==> src/rtl/seq_priority_encoder.sv <==
// Sequential priority encoder: captures a request vector and emits the index
// of each set bit, one per handshake, lowest-first or highest-first.
module seq_priority_encoder #(
  parameter int N = 8,
  parameter bit MSB_FIRST = 1'b0,
  localparam int W = $clog2(N)
) (
  input  logic         clk,
  input  logic         rst_n,
  input  logic         flush,
  input  logic         in_valid,
  output logic         in_ready,
  input  logic [N-1:0] in_vec,
  output logic         out_valid,
  input  logic         out_ready,
  output logic [W-1:0] out_idx,
  output logic         out_last,
  output logic [W:0]   hit_count,
  output logic         err_zero
);

  typedef enum logic {IDLE, DRAIN} state_t;

  localparam logic [N-1:0] ONE = {{(N-1){1'b0}}, 1'b1};

  state_t       state;
  logic [N-1:0] pending;
  logic [N-1:0] pend_clr;

  function automatic logic [W-1:0] sel_idx(input logic [N-1:0] v);
    sel_idx = '0;
    if (MSB_FIRST) begin
      for (int i = 0; i < N; i++)
        if (v[i]) sel_idx = W'(i);
    end else begin
      for (int i = N - 1; i >= 0; i--)
        if (v[i]) sel_idx = W'(i);
    end
  endfunction

  function automatic logic [W:0] popcnt(input logic [N-1:0] v);
    popcnt = '0;
    for (int i = 0; i < N; i++)
      popcnt = popcnt + {{W{1'b0}}, v[i]};
  endfunction

  function automatic logic single_bit(input logic [N-1:0] v);
    single_bit = (v != '0) && ((v & (v - ONE)) == '0);
  endfunction

  // Pending vector with the currently presented bit removed.
  always_comb begin
    pend_clr = pending & ~(ONE << out_idx);
  end

  // flush gates acceptance combinationally so an abort cycle never loads.
  assign in_ready  = (state == IDLE) && !flush;
  assign out_valid = (state == DRAIN);

  always_ff @(posedge clk or negedge rst_n) begin
    if (!rst_n) begin
      state     <= IDLE;
      pending   <= '0;
      out_idx   <= '0;
      out_last  <= 1'b0;
      hit_count <= '0;
      err_zero  <= 1'b0;
    end else begin
      err_zero <= 1'b0;
      case (state)
        IDLE: begin
          if (in_valid && !flush) begin
            if (in_vec != '0) begin
              pending   <= in_vec;
              hit_count <= popcnt(in_vec);
              out_idx   <= sel_idx(in_vec);
              out_last  <= single_bit(in_vec);
              state     <= DRAIN;
            end else begin
              err_zero <= 1'b1;
            end
          end
        end
        DRAIN: begin
          if (flush || (out_ready && out_last)) begin
            pending  <= '0;
            out_idx  <= '0;
            out_last <= 1'b0;
            state    <= IDLE;
          end else if (out_ready) begin
            pending  <= pend_clr;
            out_idx  <= sel_idx(pend_clr);
            out_last <= single_bit(pend_clr);
          end
        end
        default: state <= IDLE;
      endcase
    end
  end

endmodule
==> config.mk <==
export PLATFORM = ihp-sg13g2
export DESIGN_NAME = seq_priority_encoder
export DESIGN_NICKNAME = d
export VERILOG_FILES = /design/src/rtl/seq_priority_encoder.sv
export SDC_FILE = /design/constraint.sdc
export NUM_CORES = 1
export LEC_CHECK = 0
export BUFFER_PORTS_ARGS = -buffer_cell sg13g2_buf_4
export CAP_MARGIN = 15
export CORE_MARGIN = 22
export CORE_UTILIZATION = 50
export DETAILED_ROUTE_END_ITERATION = 7
export PLACE_DENSITY_LB_ADDON = 0.3
export SYNTH_ARGS = -nofsm -noshare
export SYNTH_HDL_FRONTEND = slang
export SYNTH_SLANG_ARGS = --single-unit
==> constraint.sdc <==
create_clock -name clk -period 1.4 [get_ports clk]
set_input_delay 0.07 -clock clk [delete_from_list [all_inputs] [get_ports clk]]
set_output_delay 0.07 -clock clk [all_outputs]
set_load 0.01 [all_outputs]
Yosys cells after proc, flatten, opt, wreduce, memory -nomap -nowiden
Index checks and enable logic that the tools add are counted.
{"block": "classes", "n_bitwise": 5, "reduce_logical": 13, "muxes": 38, "shifts": 1, "addsub": 9, "n_eq_ne": 3}
{"operator": "2-to-1 mux 3 bit", "count": 20}
{"operator": "2-to-1 mux 8 bit", "count": 4}
{"operator": "bitwise AND 8 bit", "count": 3}
{"operator": "adder 4 x 1 -> 4 bit", "count": 4}
{"operator": "zero test 8 bit", "count": 2}
{"operator": "case mux 8 bit (2 select lines)", "count": 1}
{"operator": "nonzero test 8 bit", "count": 2}
{"operator": "subtractor 8 x 1 -> 8 bit (second input constant)", "count": 2}
{"operator": "2-to-1 mux 1 bit", "count": 10}
{"operator": "inverter 8 bit", "count": 1}
{"operator": "left shift 1 x 3 -> 8 bit (first input constant)", "count": 1}
{"operator": "case mux 3 bit (2 select lines)", "count": 1}
{"operator": "AND reduction 3 bit", "count": 2}
{"operator": "logical AND 1 bit", "count": 5}
{"operator": "adder 3 x 1 -> 4 bit", "count": 1}
{"operator": "!= test 2 x 1 -> 1 bit (second input constant)", "count": 2}
{"operator": "case mux 1 bit (2 select lines)", "count": 2}
{"operator": "adder 2 x 1 -> 3 bit", "count": 1}
{"operator": "!= test 3 x 2 -> 1 bit (second input constant)", "count": 1}
{"operator": "adder 1 x 1 -> 2 bit", "count": 1}
{"operator": "zero test 1 bit", "count": 1}
{"operator": "logical OR 1 bit", "count": 1}
{"operator": "inverter 1 bit", "count": 1}
{"block": "totals", "ff_bits": 18, "in_bits": 13}

Depth between registers and ports, before layout
Gate-level depths: netlist (run 1).
{"block": "depth", "depth_word": 14, "ltp_mapped": 10, "mapped_depth_nobuf": 7}

Worst setup path before layout (run 1)
Ideal clock, no wire load.
{"block": "synth_timing", "path_kind": "input to register", "startpoint": "in in_vec[3]", "endpoint": "reg hit_count[2]", "stages": 8, "setup_slack_ps": 71, "path_buffers": 1, "required_time_ps": 1281, "arrival_ps": 1210, "cell_sequence": "buf_8 xnor2_1 xnor2_1 xnor2_1 o21ai_1 a21oi_1 or4_1 a21o_1"}
{"block": "synth_via", "elab_chain_cells": 5}
{"element": "start: declaration", "line": "13", "rtl": "input logic [N-1:0] in_vec,"}
{"element": "adder 3 x 1 -> 4 bit", "line": "44", "rtl": "popcnt = popcnt + {{W{1'b0}}, v[i]};"}
{"element": "adder 4 x 1 -> 4 bit (4 in series)", "line": "44"}
{"element": "end signal: assignment", "line": "75", "rtl": "hit_count <= popcnt(in_vec);"}
{"element": "end: declaration", "line": "18", "rtl": "output logic [W:0] hit_count,"}
Several ways; a longest one is shown, not always the timed one.
A chain may end at the register's enable or synchronous reset.

Worst setup path in the final report (run 1)
{"block": "layout_timing", "startpoint": "reg out_idx[2]", "endpoint": "reg out_last"}
{"block": "layout_via", "elab_chain_cells": 10}
{"element": "start: declaration", "line": "16", "rtl": "output logic [W-1:0] out_idx,"}
{"element": "start signal: assignment", "line": "76", "rtl": "out_idx <= sel_idx(in_vec);"}
{"element": "start signal: assignment", "line": "92", "rtl": "out_idx <= sel_idx(pend_clr);"}
{"element": "left shift 1 x 3 -> 8 bit *", "line": "53", "rtl": "pend_clr = pending & ~(ONE << out_idx);"}
{"element": "inverter 8 bit *", "line": "53"}
{"element": "bitwise AND 8 bit *", "line": "53"}
{"element": "subtractor 8 x 1 -> 8 bit", "line": "48", "rtl": "single_bit = (v != '0) && ((v & (v - ONE)) == '0);"}
{"element": "bitwise AND 8 bit", "line": "48"}
{"element": "zero test 8 bit", "line": "48"}
{"element": "logical AND 1 bit *", "line": "48"}
{"element": "2-to-1 mux 1 bit *", "line": "90", "rtl": "end else if (out_ready) begin"}
{"element": "2-to-1 mux 1 bit *", "line": "85", "rtl": "if (flush || (out_ready && out_last)) begin"}
{"element": "case mux 1 bit (2 select lines) *", "line": "70", "rtl": "case (state)"}
{"element": "end signal: assignment", "line": "77", "rtl": "out_last <= single_bit(in_vec);"}
{"element": "end signal: assignment", "line": "93", "rtl": "out_last <= single_bit(pend_clr);"}
{"element": "end: declaration", "line": "17", "rtl": "output logic out_last,"}
Every way passes the cells marked *; elsewhere a longest branch is shown, timed or not. The select of a mux whose other input is x is not followed.

==> out/metrics.cfg, run 1 <==
[clocking]
clock_sinks = 18
cts_buffer_depth = 2
htree_levels = 2
clk_latency_ns = 0.19
clk_pin_slew_ns = 0.04
cts-root-buf = buf_4
cts_buffers = 5
cts_tree = done

[route]
drt-total-wl_mm = 6.32
via_per_inst = 6.03
drc = 0
drtIter0Drc = 75
num_vias = 1803
wl_per_cell_um = 21.1
drtPass1Iterations = 4
postRouteAntennaNets = 0

[synthesis]
avgSynthCellArea_um2 = 12.3
synth.distinct_cells = 29
synth_most_common_cell = o21ai_1
ys_seq_area_share_pct = 28.3
synth_fp_nets = 267
synthTopCellsByCount = o21ai_1 (32), nand2_1 (25), a21oi_1 (21), nor2_1 (21)
synthesis.area_um2 = 3120
synth_top_cell_by_area = dfrbpq_1
dominantRegCellSynth = dfrbpq_1
synth-seq-cells = 18
synthCells = 254
yosysWarnings = 1
synth_top_area_share_pct = 28.3
synth.area.top_cells = dfrbpq_1 (28%), o21ai_1 (9.3%), a21oi_1 (6.1%)

[global_routing]
grt_overflow = 0
metal3_usage_pct = 9.50
grt_usage_pct = 5.81
grt.metal4_usage_pct = 0
grt_pass1_vias = 1845
use_metal2_pct = 14.3
grt_max_degree = 9
grt_pass1_wl_mm = 10.4
grt_busiest_layer = Metal2
antenna_found_initial = 0

[power]
p_clk_share_pct = 12.8
swShare_pct = 30.4
p_per_area_nw_per_um2 = 532
power_frac_comb_pct = 39.6
ir_drop_mv = 2.29
switching_power_mw = 0.587
fin_total_pwr_mw = 1.93
internal_power_mw = 1.34
p_seq_share_pct = 47.6
leakage_nw = 160

[timing]
slew_violations = 0
fin_crit_ns = 1.28
whs_ns = 0.0709
rsz0062_at_grt = false
fmax_ghz = 0.780
setup_viol = 0
finalCritPeriodShare_pct = 91.5
worst_pin_slew_ns = 0.237
maxSlewHeadroom_pct = 90.5
drv_fanout = 0
finalHoldViolCount = 0
finalClockSkew_ns = 0.00375

[critical_path]
reg2reg_slack_ns = 0.12
ff2ff_path_depth = 8
r2r_start = out_idx[2]
cp-end-kind = register
max_stage_delay_ns = 0.21
crit_path_top_delay_cell = dfrbpq_1
startpoint_type = register
cp.required_ns = 1.47
critPathCapture = out_last
crit_buf_inv = 1
crit_start = out_idx[2]
cp.depth = 8
worstPathMaxFanout = 7
critPathKind = reg2reg
r2r-end = out_last
crit_arrival_ns = 1.35
path_delay_family = simple AND/OR/NAND/NOR gates
crit_chain = buf_1 -> nand2b_1 -> o21ai_1 -> nand4_1 -> nand4_1 -> nor2_1 -> o21ai_1 -> a21o_1

[floorplan]
fp.dieH_um = 123
placementRows = 20
die_w_um = 123
die-area_um2 = 15100
initial_core_util_pct = 52.4
ios = 24
n_tap_cell = 0
core-area_um2 = 5950

[cells_and_area]
fin_area_um2 = 3630
final_util_pct = 60.9
seq_area_um2 = 884
multiInputGateArea_um2 = 1970
nets = 312
syn_to_final_growth_pct = 16.2
nFillCells = 347
layout-drive-gt1-share_pct = 12.4
diodes = 0

[placed_design]
gp_congestion = 0.488
hpwlAfterDp_mm = 5.19
portBuffers = 23
postPlaceCellArea_um2 = 3510

[min_path]
hold_path_class = in2reg

[flow_run]
maxCapViolCount = 0

[run_status]
status = finished, final reports clean

## cell usage in the layout (no fill, tap or decap), drive strengths merged, types with 7 or more instances in the layout
cell     n
a22oi   12
buf     61
nor4     7
a21o     7
nor2    21
or2     10
nor3     8
nand2   25
nor2b   11
o21ai   32
inv     20
a21oi   21
xnor2    9
dfrbpq  18
## final cells by class
type / count / area share, %
clock buffers: 5 / 2.00
flip-flops and latches: 18 / 24.4
clock inverters: 2 / 0.300
multi-input cells: 200 / 54.4
repair buffers: 56 / 16.3
inverters: 18 / 2.70
## worst register-to-register path: cells and delay by family, from the launching register on
kind                   cells  stage delay [ns]
AO/OA/AOI/OAI              3             0.39
buffers and inverters      1             0.14
flip-flops                 1             0.21
AND/OR/NAND/NOR            4             0.42
## sequential cells by signal, indices dropped and copies added (netlist names)
register,flops
out_valid,1
hit_count,4
err_zero,1
pending,8
out_last,1
out_idx,3
## per-layer routing
metal	wire [um]	part of all wire, %
Metal3	2870	45
Metal2	3390	54
Metal4	60	0.95
Metal5	0	0
## worst min path at each step
stage	startpoint	end	depth (start not counted)	slack, ns
final	in_valid	err_zero	3	0.07
after global routing	in_valid	err_zero	3	0.07
after CTS	in_valid	err_zero	3	0.07
after detailed placement	in_valid	err_zero	3	0.26
after global placement	in_valid	err_zero	3	0.26
after floorplan	rst_n	err_zero	0	0.17
## power by group through the flow
stage               Combinational [mW]  Clock (mW)  Sequential [mW]
detailed placement               0.751           0            0.925
finish                           0.764       0.246            0.919
floorplan                        0.518           0            0.904
global placement                 0.739           0            0.922
CTS                              0.754       0.253            0.917
global route                     0.851       0.279            0.929
## per-stage QoR
step | setup TNS [ns] | instances | worst slack (ns)
floorplan | 0 | 254 | 0.0711
global placement | 0 | 289 | 0.0157
detailed placement | -0.00614 | 289 | -0.00514
CTS | 0 | 296 | 0.0245
global route | 0 | 299 | 0.00744
finish | 0 | 299 | 0.119
## repair_timing
action                                  CTS  global route
setup buffers                             0             3
endpoints found under the setup margin    0             1
hold buffers                              0             0
gates resized for setup                   0             1
## cells by family after synthesis
group | after synthesis | share of synthesized area, %
xor gates and xnor gates | 11 | 5.12
AOI/OAI and AO/OA | 72 | 22.4
and+or+nand+nor | 113 | 33.3
buffers and inverters | 36 | 8.55
muxes | 4 | 2.33
DFF | 18 | 28.3
No activity file was read; power rests on OpenSTA's default activity.
==> run 2: changes to the inputs <==
--- a/config.mk
+++ b/config.mk
@@ -5,7 +5,7 @@
 export SDC_FILE = /design/constraint.sdc
 export NUM_CORES = 1
 export LEC_CHECK = 0
-export BUFFER_PORTS_ARGS = -buffer_cell sg13g2_buf_4
+export BUFFER_PORTS_ARGS = -buffer_cell sg13g2_buf_2
 export CAP_MARGIN = 15
 export CORE_MARGIN = 22
 export CORE_UTILIZATION = 50
==> constraint.sdc (replaced) <==
create_clock -name clk -period 1.5 [get_ports clk]
set_input_delay 0.075 -clock clk [delete_from_list [all_inputs] [get_ports clk]]
set_output_delay 0.075 -clock clk [all_outputs]
set_load 0.01 [all_outputs]
==> out/metrics.cfg, run 2 (same netlist as run 1, synthesis figures left out) <==
[run_status]
status = finished, final reports clean

[cells_and_area]
reg.largest.list = pending x8, hit_count x4, out_idx x3
diodes = 0
largest_reg_flops = 8
largest-register = pending
syn_to_final_growth_pct = 10.5
layout-drive-gt1-share_pct = 10.5
nets = 307
mostFrequentLayoutCells = o21ai_1 (32), buf_1 (27), nand2_1 (25), buf_2 (24)
final_common_cell = o21ai_1

[floorplan]
die-area_um2 = 15100
initial_core_util_pct = 52.4
fp.dieH_um = 123
die_w_um = 123
placementRows = 20
core-area_um2 = 5950
n_tap_cell = 0
ios = 24

[placed_design]
hpwlAfterDp_mm = 5.09
gp_congestion = 0.491
portBuffers = 23

[timing]
worst_pin_slew_ns = 0.270
finalCritPeriodShare_pct = 91.2
finalHoldViolCount = 0
fin_crit_ns = 1.37
setup_viol = 0
rsz0062_at_grt = false
setup_tns_ns = 0
maxSlewHeadroom_pct = 89.2
finalClockSkew_ns = 0.00386
drv_fanout = 0
fmax_ghz = 0.731
slew_violations = 0

[critical_path]
cp-end-kind = register
startpoint_type = register
crit_chain = mux2_1 -> o21ai_1 -> a21o_1 -> nand4_1 -> nor2_1 -> o21ai_1 -> a21o_1
critPathKind = reg2reg
max_stage_delay_ns = 0.24
cp.required_ns = 1.58
worstPathMaxFanout = 7
crit_path_top_delay_cell = dfrbpq_1
crit_arrival_ns = 1.44

[power]
p_clk_share_pct = 13.6
swShare_pct = 31.5
p_per_area_nw_per_um2 = 507
p_seq_share_pct = 48.7
fin_total_pwr_mw = 1.75
switching_power_mw = 0.551
ir_drop_mv = 3.93
power_frac_comb_pct = 37.7
internal_power_mw = 1.20
leakage_nw = 165

[clocking]
htree_levels = 2
cts_resized = 0
clk_pin_slew_ns = 0.04
ctsHoldBuffers = 0
cts_buffer_depth = 2
cts_tree = done
cts_buffers = 5
clk_latency_ns = 0.19
cts-root-buf = buf_4
clock_sinks = 18
postCtsSetupRepairBufs = 0

[route]
via_per_inst = 6.22
wl_per_cell_um = 21.4
drc = 0
drt-total-wl_mm = 6.30
postRouteAntennaNets = 0
drtPass1Iterations = 4
num_vias = 1829
drtIter0Drc = 93

[global_routing]
grt_overflow = 0
grt_pass1_wl_mm = 10.5
antenna_found_initial = 0
grt_pass1_vias = 1863
grt_max_degree = 9
grt_usage_pct = 5.88

[flow_run]
maxCapViolCount = 0

[min_path]
hold_path_class = in2reg

run 2: power groups by stage:
stage | combinational [mW] | clock, mW | sequential (mW)
floorplan | 0.484 | 0 | 0.843
global placement | 0.645 | 0 | 0.857
detailed placement | 0.654 | 0 | 0.860
CTS | 0.657 | 0.242 | 0.853
global route | 0.737 | 0.263 | 0.862
finish | 0.658 | 0.238 | 0.852
run 2: final timing paths:
check / from / depth (start not counted) / endpoint / slack [ns]
setup reg to reg: out_idx[0] / 7 / out_last / 0.13
max in group asynchronous: rst_n / 2 / out_idx[1] / 1.08
hold reg to reg: hit_count[1] / 2 / hit_count[1] / 0.29
hold / removal: in_valid / 3 / err_zero / 0.08
min in group asynchronous: rst_n / 1 / pending[6] / 0.15
setup / recovery: out_idx[0] / 7 / out_last / 0.13
run 2: layer usage:
metal	global-route usage, %	wire length [um]
Metal5	0	0
Metal2	14.8	3310
Metal3	9.34	2880
Metal4	0	113
run 2: cell type report:
type,instances,area (um2)
inverters,18,98.0
clock inverters,2,10.9
fillers,370,2500
clock buffers,5,72.6
repair buffers,51,414
flip-flops and latches,18,882
multi-input cells,200,1970
run 2: critical path, delay by kind of cell, from the launching register on:
family	cells	cell delay, ns
mux	1	0.18
flops	1	0.24
simple gates	2	0.20
compound gates	4	0.64
run 2: per-stage QoR:
step	setup WS (ns)	area, um2	std cells	hold WS, ns	util [%]
global placement	0.0791	3360	287	0.273	56.5
global route	0.0238	3450	294	0.0961	57.9
floorplan	0.166	3120	254	0.172	-
CTS	0.135	3450	294	0.0790	57.9
detailed placement	0.0850	3360	287	0.277	56.5
finish	0.133	3450	294	0.0844	57.9
==> run 3: changes to the inputs <==
--- a/config.mk
+++ b/config.mk
@@ -11,6 +11,7 @@
 export CORE_UTILIZATION = 50
 export DETAILED_ROUTE_END_ITERATION = 7
 export PLACE_DENSITY_LB_ADDON = 0.3
+export REMOVE_ABC_BUFFERS = 1
 export SYNTH_ARGS = -nofsm -noshare
 export SYNTH_HDL_FRONTEND = slang
 export SYNTH_SLANG_ARGS = --single-unit
==> out/metrics.cfg, run 3 (same netlist as run 1, synthesis figures left out) <==
[floorplan]
die-area_um2 = 15100
placementRows = 20
fp.dieH_um = 123
initial_core_util_pct = 52.4
n_tap_cell = 0
die_w_um = 123
core-area_um2 = 5950
ios = 24

[critical_path]
cp-end-kind = register
critPathCapture = out_last
startpoint_type = register
crit_path_top_delay_cell = o21ai_1
r2r-end = out_last
cp.required_ns = 1.57
r2r_start = out_idx[1]
crit_arrival_ns = 1.48
reg2reg_slack_ns = 0.1
worstPathMaxFanout = 8
crit_chain = nand2_1 -> o21ai_1 -> nand3_1 -> a21oi_1 -> nor2_1 -> o21ai_1 -> a21o_1
ff2ff_path_depth = 7
critPathKind = reg2reg
crit_top_cell = o21ai_1
max_stage_delay_ns = 0.28
crit_start = out_idx[1]

[global_routing]
antenna_found_initial = 0
metal3_usage_pct = 8.42
grt_overflow = 0
grt_max_degree = 9
use_metal2_pct = 17.1
grt_pass1_vias = 1782
grt_usage_pct = 6.15
grt_pass1_wl_mm = 10.8
grt.metal4_usage_pct = 0.184
grt_busiest_layer = Metal2

[clocking]
cts_tree = done
ctsHoldBuffers = 0
clk_latency_ns = 0.19
htree_levels = 2
cts-root-buf = buf_4
clock_sinks = 18
clk_pin_slew_ns = 0.04
cts_buffers = 5
cts_buffer_depth = 2
postCtsSetupRepairBufs = 0
cts_resized = 0

[placed_design]
pre_cts_ws_ns = 0.0660
postPlaceCellArea_um2 = 3350
portBuffers = 23
hpwlAfterDp_mm = 5.32
gp_congestion = 0.509

[timing]
fmax_ghz = 0.714
finalCritPeriodShare_pct = 93.4
maxSlewHeadroom_pct = 88.9
finalClockSkew_ns = 0.00578
rsz0062_at_grt = false
slew_violations = 0
setup_ws_ns = 0.0995
setup_viol = 0
drv_fanout = 0
setup_tns_ns = 0
worst_pin_slew_ns = 0.278
finalHoldViolCount = 0
fin_crit_ns = 1.40
whs_ns = 0.0812

[run_status]
status = finished, final reports clean

[cells_and_area]
mostFrequentLayoutCells = o21ai_1 (32), buf_2 (26), nand2_1 (25), buf_1 (22)
reg.largest.list = pending x8, hit_count x4, out_idx x3
nFillCells = 353
largest_reg_flops = 8
largest-register = pending
nets = 304
final_common_cell = o21ai_1
fin_area_um2 = 3430
syn_to_final_growth_pct = 9.95
layout-drive-gt1-share_pct = 11.3
diodes = 0

[route]
postRouteAntennaNets = 0
drtPass1Iterations = 4
num_vias = 1887
drt-total-wl_mm = 6.58
via_per_inst = 6.48
drtIter0Drc = 149
drc = 0
wl_per_cell_um = 22.6

[power]
ir_drop_mv = 4.62
p_per_area_nw_per_um2 = 515
leakage_nw = 169

[min_path]
hold_path_class = in2reg
hold_depth = 3

[flow_run]
maxCapViolCount = 0

==> run 3: changes by cell type in the layout (fill, tap and decap cells not counted) <==
cell / before / now
buf_1: 27 / 22
buf_2: 24 / 26
==> run 3: worst min path at each step <==
stage	startpoint	to	slack (ns)
2_1_floorplan	rst_n	err_zero	0.17
3_3_place_gp	hit_count[1]	hit_count[1]	0.27
3_5_place_dp	in_valid	err_zero	0.27
4_1_cts	in_valid	err_zero	0.07
5_1_grt	in_valid	err_zero	0.07
6_report	in_valid	err_zero	0.08
==> run 3: final cells by class <==
class / instances / area, um2 / area share [%]
clock inverters: 2 / 10.9 / 0.317
repair buffers: 48 / 396 / 11.5
flip-flops and latches: 18 / 882 / 25.7
inverters: 18 / 98.0 / 2.86
clock buffers: 5 / 72.6 / 2.12
multi-input cells: 200 / 1970 / 57.5
==> run 3: power breakdown <==
group / switching [mW] / internal (mW)
Sequential: 0.0724 / 0.785
Combinational: 0.378 / 0.287
Clock: 0.116 / 0.126
==> run 3: routing by layer <==
layer   part of all wire, %  vias up  wire [um]
Metal5                 0.36        -         24
Metal4                  5.2        4        342
Metal3                   40       61       2610
Metal2                   55      855       3600
Metal1                    -      967          -
==> run 3: critical path, delay by kind of cell (launching register included) <==
kind               cells  cell delay (ns)
AOI/OAI and AO/OA      4             0.67
DFF                    1             0.26
and+or+nand+nor        3             0.35
==> run 3: through the flow <==
stage	total power [mW]	utilization (%)	instances
detailed placement	1.52	56.2	284
global route	1.88	57.6	291
finish	1.76	57.6	291
CTS	1.77	57.6	291
floorplan	1.29	-	236
global placement	1.51	56.2	284
